File: src/rtl/serial_sub_ctrl.sv
// Bit-serial subtractor: computes A - B one bit per clock through a single
// full-subtractor cell, with the borrow held in a flip-flop between bits.
module serial_sub_ctrl #(
  parameter int unsigned WIDTH = 8
) (
  input  logic             clk,
  input  logic             rst,
  input  logic             Start,
  input  logic [WIDTH-1:0] A,
  input  logic [WIDTH-1:0] B,
  output logic             Busy,
  output logic             Done,
  output logic [WIDTH-1:0] Diff,
  output logic             Bout
);

  localparam int unsigned CW = (WIDTH > 1) ? $clog2(WIDTH) : 1;
  localparam logic [CW-1:0] LAST = CW'(WIDTH - 1);

  generate
    if (WIDTH < 2 || WIDTH > 32) begin : g_bad_width
      $error("serial_sub_ctrl: WIDTH must be in 2..32");
    end
  endgenerate

  typedef enum logic [1:0] {
    IDLE  = 2'd0,
    SHIFT = 2'd1,
    DONE  = 2'd2
  } state_t;

  state_t           state;
  logic [WIDTH-1:0] ra;
  logic [WIDTH-1:0] rb;
  logic [WIDTH-1:0] rr;
  logic             br;
  logic [CW-1:0]    cnt;

  logic a0, b0, h, g, d, p, br_next;
  logic [WIDTH-1:0] rr_next;

  // Full-subtractor cell built from two half-subtractor stages.
  always_comb begin
    a0      = ra[0];
    b0      = rb[0];
    h       = a0 ^ b0;
    g       = ~a0 & b0;
    d       = h ^ br;
    p       = ~h & br;
    br_next = g | p;
    rr_next = {d, rr[WIDTH-1:1]};
  end

  // Sequencer: result and borrow become visible only on SHIFT -> DONE.
  always_ff @(posedge clk or posedge rst) begin
    if (rst) begin
      state <= IDLE;
      ra    <= '0;
      rb    <= '0;
      rr    <= '0;
      br    <= 1'b0;
      cnt   <= '0;
      Busy  <= 1'b0;
      Done  <= 1'b0;
      Diff  <= '0;
      Bout  <= 1'b0;
    end else begin
      case (state)
        IDLE: begin
          Done <= 1'b0;
          if (Start) begin
            ra    <= A;
            rb    <= B;
            rr    <= '0;
            br    <= 1'b0;
            cnt   <= '0;
            Busy  <= 1'b1;
            state <= SHIFT;
          end
        end
        SHIFT: begin
          ra  <= ra >> 1;
          rb  <= rb >> 1;
          rr  <= rr_next;
          br  <= br_next;
          if (cnt == LAST) begin
            cnt   <= '0;
            Diff  <= rr_next;
            Bout  <= br_next;
            Done  <= 1'b1;
            state <= DONE;
          end else begin
            cnt <= cnt + CW'(1);
          end
        end
        DONE: begin
          Done  <= 1'b0;
          Busy  <= 1'b0;
          state <= IDLE;
        end
        default: begin
          Done  <= 1'b0;
          Busy  <= 1'b0;
          state <= IDLE;
        end
      endcase
    end
  end

endmodule

File: config.mk
export PLATFORM = asap7
export DESIGN_NAME = serial_sub_ctrl
export DESIGN_NICKNAME = d
export VERILOG_FILES = /design/src/rtl/serial_sub_ctrl.sv
export SDC_FILE = /design/constraint.sdc
export NUM_CORES = 1
export LEC_CHECK = 0
export BUFFER_PORTS_ARGS = -buffer_cell BUFx2_ASAP7_75t_R
export CAP_MARGIN = 30
export CORE_AREA = 2.5 2.5 11.6 9.1
export CORNER = BC
export CTS_BUF_LIST = BUFx8_ASAP7_75t_R
export CTS_CLUSTER_SIZE = 28
export DETAILED_ROUTE_END_ITERATION = 10
export DIE_AREA = 0 0 14.1 11.6
export PLACE_DENSITY = 0.78
export SYNTH_ARGS = -nofsm -noshare
export SYNTH_HDL_FRONTEND = slang
export SYNTH_SLANG_ARGS = --single-unit
File: constraint.sdc
# times in ps, capacitances in fF
create_clock -name clk -period 160 [get_ports clk]
set_input_delay 16 -clock clk [delete_from_list [all_inputs] [get_ports clk]]
set_output_delay 16 -clock clk [all_outputs]
set_load 1 [all_outputs]
==> results of run 1 <==
stage by stage:
stage	instance area (µm²)	TNS (ps)	util
floorplan	29.4	-2.85	-
global placement	33.1	-16.1	0.590
detailed placement	33.1	-41.1	0.590
CTS	34.4	0	0.614
global route	34.9	-0.893	0.623
finish	34.9	0	0.623
critical path: stages, from the launching register on:
cell and delay [ps]:
DFFASRHQNx1 51, INVx2 15, OA21x2 31, OA211x2 34, AOI21x1 9
cells by family after synthesis:
| family | Yosys count | synth area share |
|---|---|---|
| adder cells (fa/ha/maj) | 1 | 0.00737 |
| AND/OR/NAND/NOR | 30 | 0.0953 |
| other | 1 | 0.00158 |
| AO/OA/AOI/OAI | 59 | 0.250 |
| flip-flops | 40 | 0.548 |
| buffers and inverters | 45 | 0.0979 |
what timing repair did:
item / 4_1_cts / 5_1_grt
setup endpoints to repair: 9 / 29
hold buffers: 2 / 0
setup buffers: 2 / 4
hold endpoints to repair: 2 / 0
gates resized for setup: 0 / 2
pin swaps: 0 / 1
gates cloned: 0 / 0
flip-flops by register name (all words and copies together), names as in the netlist:
register,flops
Bout,1
Busy,1
Diff,8
Done,1
br,1
cnt,3
ra,8
rb,8
rr,7
state,2
synthesized netlist by cell type, drive strengths merged:
master / count
AND2: 9
AO21: 2
AO32: 3
AOI21: 22
BUF: 10
DFFASRHQN: 40
FA: 1
INV: 35
NAND2: 2
OA21: 7
OA211: 14
OAI21: 4
OAI22: 7
OR2: 2
OR3: 16
OR4: 1
TIEHI: 1
layer usage:
layer,vias up,track usage,part of all wire
M4,20,0.0187,0.12
M3,128,0.0705,0.43
M2,1064,0.103,0.41
M7,-,0,0
M6,0,0,0
M1,716,-,-
M5,0,0.0131,0.035
worst min-delay path by stage:
stage,from,to
6_report,B[0],rb[0]$_DFFE_PP0P_
5_1_grt,B[1],rb[1]$_DFFE_PP0P_
4_1_cts,A[2],ra[2]$_DFFE_PP0P_
3_5_place_dp,A[7],ra[7]$_DFFE_PP0P_
3_3_place_gp,A[7],ra[7]$_DFFE_PP0P_
2_1_floorplan,A[7],ra[7]$_DFFE_PP0P_
where the power goes:
part / internal [W] / switching [W] / total, W
logic: 0.000532 / 0.000482 / 0.00101
registers: 0.000643 / 0.000146 / 0.000789
clock network: 0.000145 / 0.000124 / 0.000269
area by class of cell:
class / count / area, µm²
Multi-Input combinational cell: 90 / 9.77
Sequential cell: 40 / 15.2
Tap cell: 46 / 1.34
Timing Repair Buffer: 51 / 4.24
Inverter: 35 / 1.65
Fill cell: 303 / 21.1
Clock buffer: 5 / 0.875
Clock inverter: 2 / 0.102
Tie cell: 40 / 1.75
==> metrics.txt, run 1 <==
dpl hpwl=between 300 and 400 µm; PnR Total Power=roughly 0.0021 W; # DRC=0; crit path max fanout=16; Core ar.=56.0 µm²; drt wl/cell=around 1.8 µm; die height=approximately 12 µm; RR Startpoint=state[0]$_DFFE_PP0P_; Clock Pin Slew Worst Setup and Hold Paths=around 11 ps; Worst Hold Depth=4; Slew Limit Fails=0; TritonCTS clock tree=done; synthesized flop and latch total=40; largest net degree at the start of global routing=41; Synth top area share=0.548; worst vdd ir=0.0204 V; ANT nets after route=0; via count=~1900; Avg Cell Area, Syn=between 0.15 and 0.2 µm²; DR WL M4=63 µm; Reg2Reg Depth=4; period utilisation layout=0.971; distinct cell type count after synthesis=22; starting density of the core=0.494; RD Place Congestion=approximately 0.53; number of vias per cell=just over 6; top post-synthesis cells by area=DFFASRHQNx1 55%, AOI21x1 9.3%, OA211x2 5.9%, INVx1 5.1%, OR3x1 5.1%; Skew-Pair Late Insertion Delay=between 30 and 40 ps; endpoints failing hold=0; vias in the first global route=roughly 1800; Hold WC Path Type=primary input to flop; endpoint class of the critical path=flop; CP startpoint=state[0]$_DFFE_PP0P_; die area=164 µm²; most frequent cells in the layout=40 x DFFASRHQNx1, 40 x TIEHIx1, 33 x INVx1; Placement Setup Slack=-6.83 ps; M3 WL=236 µm; YS warnings=1; WS Path Type=flop to flop; global-route wire length before repair=888 µm; Iter 0 DRT Violations=about 90; Min Hold Slack=between 6 and 7 ps; sequential fraction of the synthesis area=0.548; Setup Viol. Count Final=0; Post-Syn Instances=about 180; r2r endpoint=rb[1]$_DFFE_PP0P_; Num CTS Buffers=5; total iterations of the first detailed-routing run=2; Root Driver=BUFx8; H-tree Lvls=2; Worst Tran Pin Value=roughly 93 ps; Overflow after GRT=0; clock skew=between 1.5 and 2 ps; Placed Cells=294; chip width=between 10 and 15 µm; Tmin final=approximately 160 ps; status=complete, no violations; ant diodes=0; Area Overhead vs Synth=26.0%; Slew HR=0.709; Post-Syn Area=about 28 µm²; max_cap viols=0; port bufs=29; PwrDens=a little under 60000 nW/µm²; Pleak=between 15 and 20 nW; RSZ-0062 raised after global routing=true; Critical Path AT=between 150 and 200 ps; Worst EP required=182 ps; post-route setup slack=around 4.7 ps; non-filler cells, final=between 300 and 400; FP Rows=23; Max Clk Rate=~6.4 GHz; gr usage total=0.0418; layout cell share with drive strength beyond 1=0.350; critical path launch point type=flop; M2 Routed Length=between 200 and 250 µm; Clock Tree Buf Depth=2; Sink Count=40; Critical Path End=rb[1]$_DFFE_PP0P_; Routed WL=544 µm; leading area contributor after synthesis=DFFASRHQNx1; final layout net count=283; Ports=30; R2R setup slack=5 ps
No activity file was read; power rests on OpenSTA's default activity.
==> run 2, diff against run 1 <==
CTS_BUF_LIST = default   (was BUFx8_ASAP7_75t_R)
==> metrics.txt, run 2 (synthesis gave the netlist of run 1 again) <==
status=complete, but fails checks; failing checks=negative hold slack; non-filler cells, final=323 (+4.5%); crit path max fanout=7 (-9); period utilisation layout=0.984 (+0.0134); layout cell share with drive strength beyond 1=0.386 (+0.0365); M3 WL=255 µm (+8.1%); FP Rows=23 (unchanged); Slew Limit Fails=0 (unchanged); largest net degree at the start of global routing=41 (unchanged); die height=11.6 µm (unchanged); clock skew=4.32 ps (+2.46 ps); Tmin final=157 ps (+2.14 ps); Worst path max stage delay=56 ps (+5 ps); post-route setup slack=2.52 ps (-2.14 ps); Skew-Pair Late Insertion Delay=40 ps (+4 ps); worst vdd ir=0.0184 V (-10%); setup tns final=0 ps (unchanged); Core ar.=56.0 µm² (unchanged); total iterations of the first detailed-routing run=2 (unchanged); Pleak=16.7 nW (+6.0%); DR WL M4=76 µm (+21%); ant diodes=0 (unchanged); max_cap viols=0 (unchanged); TritonCTS clock tree=done; filler cell count=300 (-0.99%); drt wl/cell=1.77 µm (+0.41%); endpoints failing hold=2 (+2); # DRC=0 (unchanged); most frequent cells in the layout=47 x BUFx2, 40 x DFFASRHQNx1, 40 x TIEHIx1; DR top layer=M5; Min Hold Slack=-1.44 ps (-7.56 ps); ANT nets after route=0 (unchanged); PnR Total Power=0.00205 W (-0.94%); Placement Setup Slack=-6.83 ps (unchanged); CP Cell Sequence=INVx3, BUFx6f, OR3x1, OA211x2, AOI21x1; Setup Viol. Count Final=0 (unchanged); WS Path Type=flop to flop; Critical Path AT=183 ps (+5 ps); Worst EP required=186 ps (+3 ps); chip width=14.1 µm (unchanged); Num CTS Buffers=5 (unchanged); via count=1966 (+2.0%); Root Driver=BUFx2; Crit-path slowest cell=DFFASRHQNx1; dpl hpwl=399 µm (unchanged); commonest non-fill, non-tap cell in the layout=BUFx2; H-tree Lvls=2 (unchanged); Placed Cells=294 (unchanged); Hold WC Path Type=primary input to asynchronous set/reset pin; Max Clk Rate=6.35 GHz (-1.4%); gr usage total=0.0424 (+0.000553); Ports=30 (unchanged); PwrDens=57200 nW/µm² (-3.6%); Clock Tree Buf Depth=2 (unchanged); Overflow after GRT=0 (unchanged); Clock Pin Slew Worst Setup and Hold Paths=25 ps (+14 ps); Routed WL=571 µm (+5.0%); M2 Routed Length=221 µm (-1.3%); global-route wire length before repair=895 µm (+0.79%); starting density of the core=0.494 (unchanged); vias in the first global route=1780 (+1.7%); RSZ-0062 raised after global routing=true; Worst Tran Pin Value=97.1 ps (+3.91 ps); Area Overhead vs Synth=29.5%; RD Place Congestion=0.532 (unchanged); number of vias per cell=6.09 (-2.4%); Slew HR=0.697 (-0.0122); Iter 0 DRT Violations=29 (-68%); die area=164 µm² (unchanged); largest registers=Diff (8), ra (8), rb (8); endpoint class of the critical path=flop; Sink Count=40 (unchanged); critical path launch point type=flop; port bufs=29 (unchanged); final layout net count=297 (+4.9%)
## run 2: changes by cell type in the layout (fill, tap and decap cells not counted), sizes merged
cell,change
OA21,+1
BUF,+15
INV,-2
## run 2: critical path, delay by kind of cell, from the launching register on
family | cells | cell delay (ps)
DFF | 1 | 56
AOI/OAI and AO/OA | 2 | 36
buffers and inverters | 2 | 30
and+or+nand+nor | 1 | 20
## run 2: layout make-up
class                      count  area [µm²]  area share
clock buffer                   7       0.671      0.0187
inverter                      35        1.65      0.0460
multi-input combinational     91        9.93       0.277
sequential                    40        15.2       0.423
tap                           46        1.34      0.0374
tie                           40        1.75      0.0488
timing repair buffer          64        5.35       0.149
## run 2: final timing paths
check / startpoint / end / slack [ps] / cells past startpoint
setup / recovery: state[1]$_DFFE_PP0P_ / rb[4]$_DFFE_PP0P_ / 3 / 5
hold / removal: rst / rr[1]$_DFFE_PP0P_ / -1 / 3
setup reg to reg: state[1]$_DFFE_PP0P_ / rb[4]$_DFFE_PP0P_ / 3 / 5
hold reg to reg: rr[7]$_DFFE_PP0P_ / rr[6]$_DFFE_PP0P_ / 36 / 1
max in group asynchronous: rst / state[0]$_DFFE_PP0P_ / 134 / 3
min in group clk: A[5] / ra[5]$_DFFE_PP0P_ / 0.7 / 4
## run 2: metal layers
metal / GRT usage / vias to the layer above
M3: 0.0738 / 129
M7: 0 / -
M4: 0.0187 / 24
M6: 0 / 0
M2: 0.101 / 1067
M1: - / 746
M5: 0.0143 / 0
## run 2: timing repair
item / in CTS / in global routing
hold buffers: 8 / 4
resized for setup: 1 / 5
setup buffers: 2 / 6
setup endpoints to repair: 17 / 28
pin swaps: 1 / 6
hold endpoints to repair: 7 / 4
cloned: 0 / 2
## run 2: power by group
group          internal (W)  switching [W]
Combinational      0.000559       0.000495
Sequential         0.000638       0.000148
Clock             0.0000923       0.000120
## run 2: through the flow
step / instance area, µm² / util / hold slack (ps)
2_1_floorplan: 29.4 / - / 21.4
3_3_place_gp: 33.1 / 0.590 / 33.2
3_5_place_dp: 33.1 / 0.590 / 33.5
4_1_cts: 34.6 / 0.618 / 0.363
5_1_grt: 35.9 / 0.640 / 0.362
6_report: 35.9 / 0.640 / -1.44
==> run 3, diff against run 2 <==
BUFFER_PORTS_ARGS = -buffer_cell BUFx4_ASAP7_75t_R   (was -buffer_cell BUFx2_ASAP7_75t_R)
==> metrics.txt, run 3 (synthesis gave the netlist of run 1 again) <==
ANT nets after route=0 (unchanged); total iterations of the first detailed-routing run=2 (unchanged); TritonCTS clock tree=done; largest registers=Diff (8), ra (8), rb (8); global-route wire length before repair=860 µm (-3.9%); post-route setup slack=1.29 ps (-1.23 ps); Tmin final=159 ps (+1.23 ps); FP Rows=23 (unchanged); # DRC=0 (unchanged); Setup Viol. Count Final=0 (unchanged); Slew HR=0.686 (-0.0106); Routed WL=538 µm (-5.8%); max_cap viols=0 (unchanged); endpoints failing hold=0 (-2); CP dominant cell by count=BUFx3; H-tree Lvls=2 (unchanged); Reg2Reg Depth=5 (unchanged); Core ar.=56.0 µm² (unchanged); Max Clk Rate=6.30 GHz (-0.78%); Ports=30 (unchanged); clock skew=3.61 ps (-0.709 ps); Design Area, Final=35.9 µm² (+0.20%); Placement Setup Slack=-5.55 ps (+1.28 ps); drt wl/cell=1.72 µm (-2.8%); dpl hpwl=394 µm (-1.2%); starting density of the core=0.494 (unchanged); Overflow after GRT=0 (unchanged); worst vdd ir=0.0197 V (+7.1%); Clock Pin Slew Worst Setup and Hold Paths=27 ps (+2 ps); Crit-path slowest cell=DFFASRHQNx1; layout cell share with drive strength beyond 1=0.367 (-0.0192); critical path launch point type=flop; Skew-Pair Late Insertion Delay=41 ps (about the same); endpoint class of the critical path=flop; PwrDens=58200 nW/µm² (+1.7%); Num CTS Buffers=5 (unchanged); buffer and inverter count on the worst path=3 (+1); largest net degree at the start of global routing=41 (unchanged); RSZ-0062 raised after global routing=true; RD Place Congestion=0.527 (-0.96%); Core Util, Final=0.642 (+0.00130); non-filler cells, final=313 (-3.1%); status=complete, no violations; Area Overhead vs Synth=29.8%; Slew Limit Fails=0 (unchanged); port bufs=29 (unchanged); WS Path Type=flop to flop; Sink Count=40 (unchanged); Worst path max stage delay=54 ps (-2 ps); Critical Path AT=186 ps (+3 ps); period utilisation layout=0.992 (+0.00771); crit path max fanout=8 (+1); Placed Cells=294 (unchanged); R2R setup slack=1 ps (about the same); Worst Tran Pin Value=100 ps (+3.40 ps); Clock Tree Buf Depth=2 (unchanged); Root Driver=BUFx2; Hold WC Path Type=primary input to asynchronous set/reset pin; CP Cell Sequence=BUFx3, BUFx6f, OAI21x1, BUFx3, AOI21x1; chip width=14.1 µm (unchanged); WP depth=5 (unchanged); PnR Total Power=0.00209 W (+2.0%); final layout net count=286 (-3.7%); Pleak=17.0 nW (+2.0%); vias in the first global route=1702 (-4.4%); Worst EP required=188 ps (+2 ps); RR Startpoint=state[1]$_DFFE_PP0P_; number of vias per cell=6.14 (+0.83%); dpl cell area=33.9 µm² (+2.6%); ant diodes=0 (unchanged); via count=1921 (-2.3%); r2r endpoint=ra[6]$_DFFE_PP0P_; Iter 0 DRT Violations=94 (+220%); gr usage total=0.0409 (-0.00147); die height=11.6 µm (unchanged); Largest delay share family, worst path=buffers and inverters; most frequent cells in the layout=40 x DFFASRHQNx1, 40 x TIEHIx1, 31 x INVx1; die area=164 µm² (unchanged)
run 3: power by group:
| group | internal, W | leakage, nW | switching, W |
|---|---|---|---|
| clock network | 0.0000924 | 0.560 | 0.000131 |
| registers | 0.000638 | 4.62 | 0.000150 |
| logic | 0.000592 | 11.9 | 0.000488 |
run 3: worst register-to-register path, delay by kind of cell (launching register included):
kind	cells	stage delay, ps
buffers and inverters	3	61
DFF	1	54
AOI/OAI and AO/OA	2	31
run 3: stage by stage:
| stage | setup TNS [ps] | hold WS (ps) |
|---|---|---|
| 2_1_floorplan | -2.85 | 21.4 |
| 3_3_place_gp | -11.6 | 37.8 |
| 3_5_place_dp | -30.7 | 38.4 |
| 4_1_cts | 0 | 3.60 |
| 5_1_grt | -5.27 | 0.559 |
| 6_report | 0 | 0.210 |
run 3: area by class of cell:
type	instances	area, µm²
Clock buffer	6	0.598
Clock inverter	2	0.160
Fill cell	295	20.1
Inverter	35	1.66
Multi-Input combinational cell	91	9.93
Sequential cell	40	15.2
Tap cell	46	1.34
Tie cell	40	1.75
Timing Repair Buffer	53	5.32
run 3: how the worst max path moves through the flow:
stage | endpoint | slack [ps] | startpoint
4_1_cts | rb[4]$_DFFE_PP0P_ | 0.6 | state[1]$_DFFE_PP0P_
6_report | ra[6]$_DFFE_PP0P_ | 1 | state[1]$_DFFE_PP0P_
3_3_place_gp | Diff[7]$_DFFE_PP0P_ | -4 | state[1]$_DFFE_PP0P_
2_1_floorplan | Diff[6]$_DFFE_PP0P_ | -1 | cnt[1]$_DFFE_PP0P_
5_1_grt | ra[5]$_DFFE_PP0P_ | -1 | state[1]$_DFFE_PP0P_
3_5_place_dp | Diff[7]$_DFFE_PP0P_ | -6 | state[1]$_DFFE_PP0P_
run 3: what timing repair did:
item                                   4_1_cts  5_1_grt
setup buffers                                3        4
resized for setup                            0        7
cloned                                       0        2
hold buffers                                 2        0
pin swaps                                    0        1
setup endpoints to repair                   24       22
endpoints found under the hold margin        2        0
run 3: routing by layer:
metal,GRT usage,wire length [µm]
M2,0.0998,211
M3,0.0648,228
M4,0.0230,73
M5,0.0148,24
M6,0,0
M7,0,0
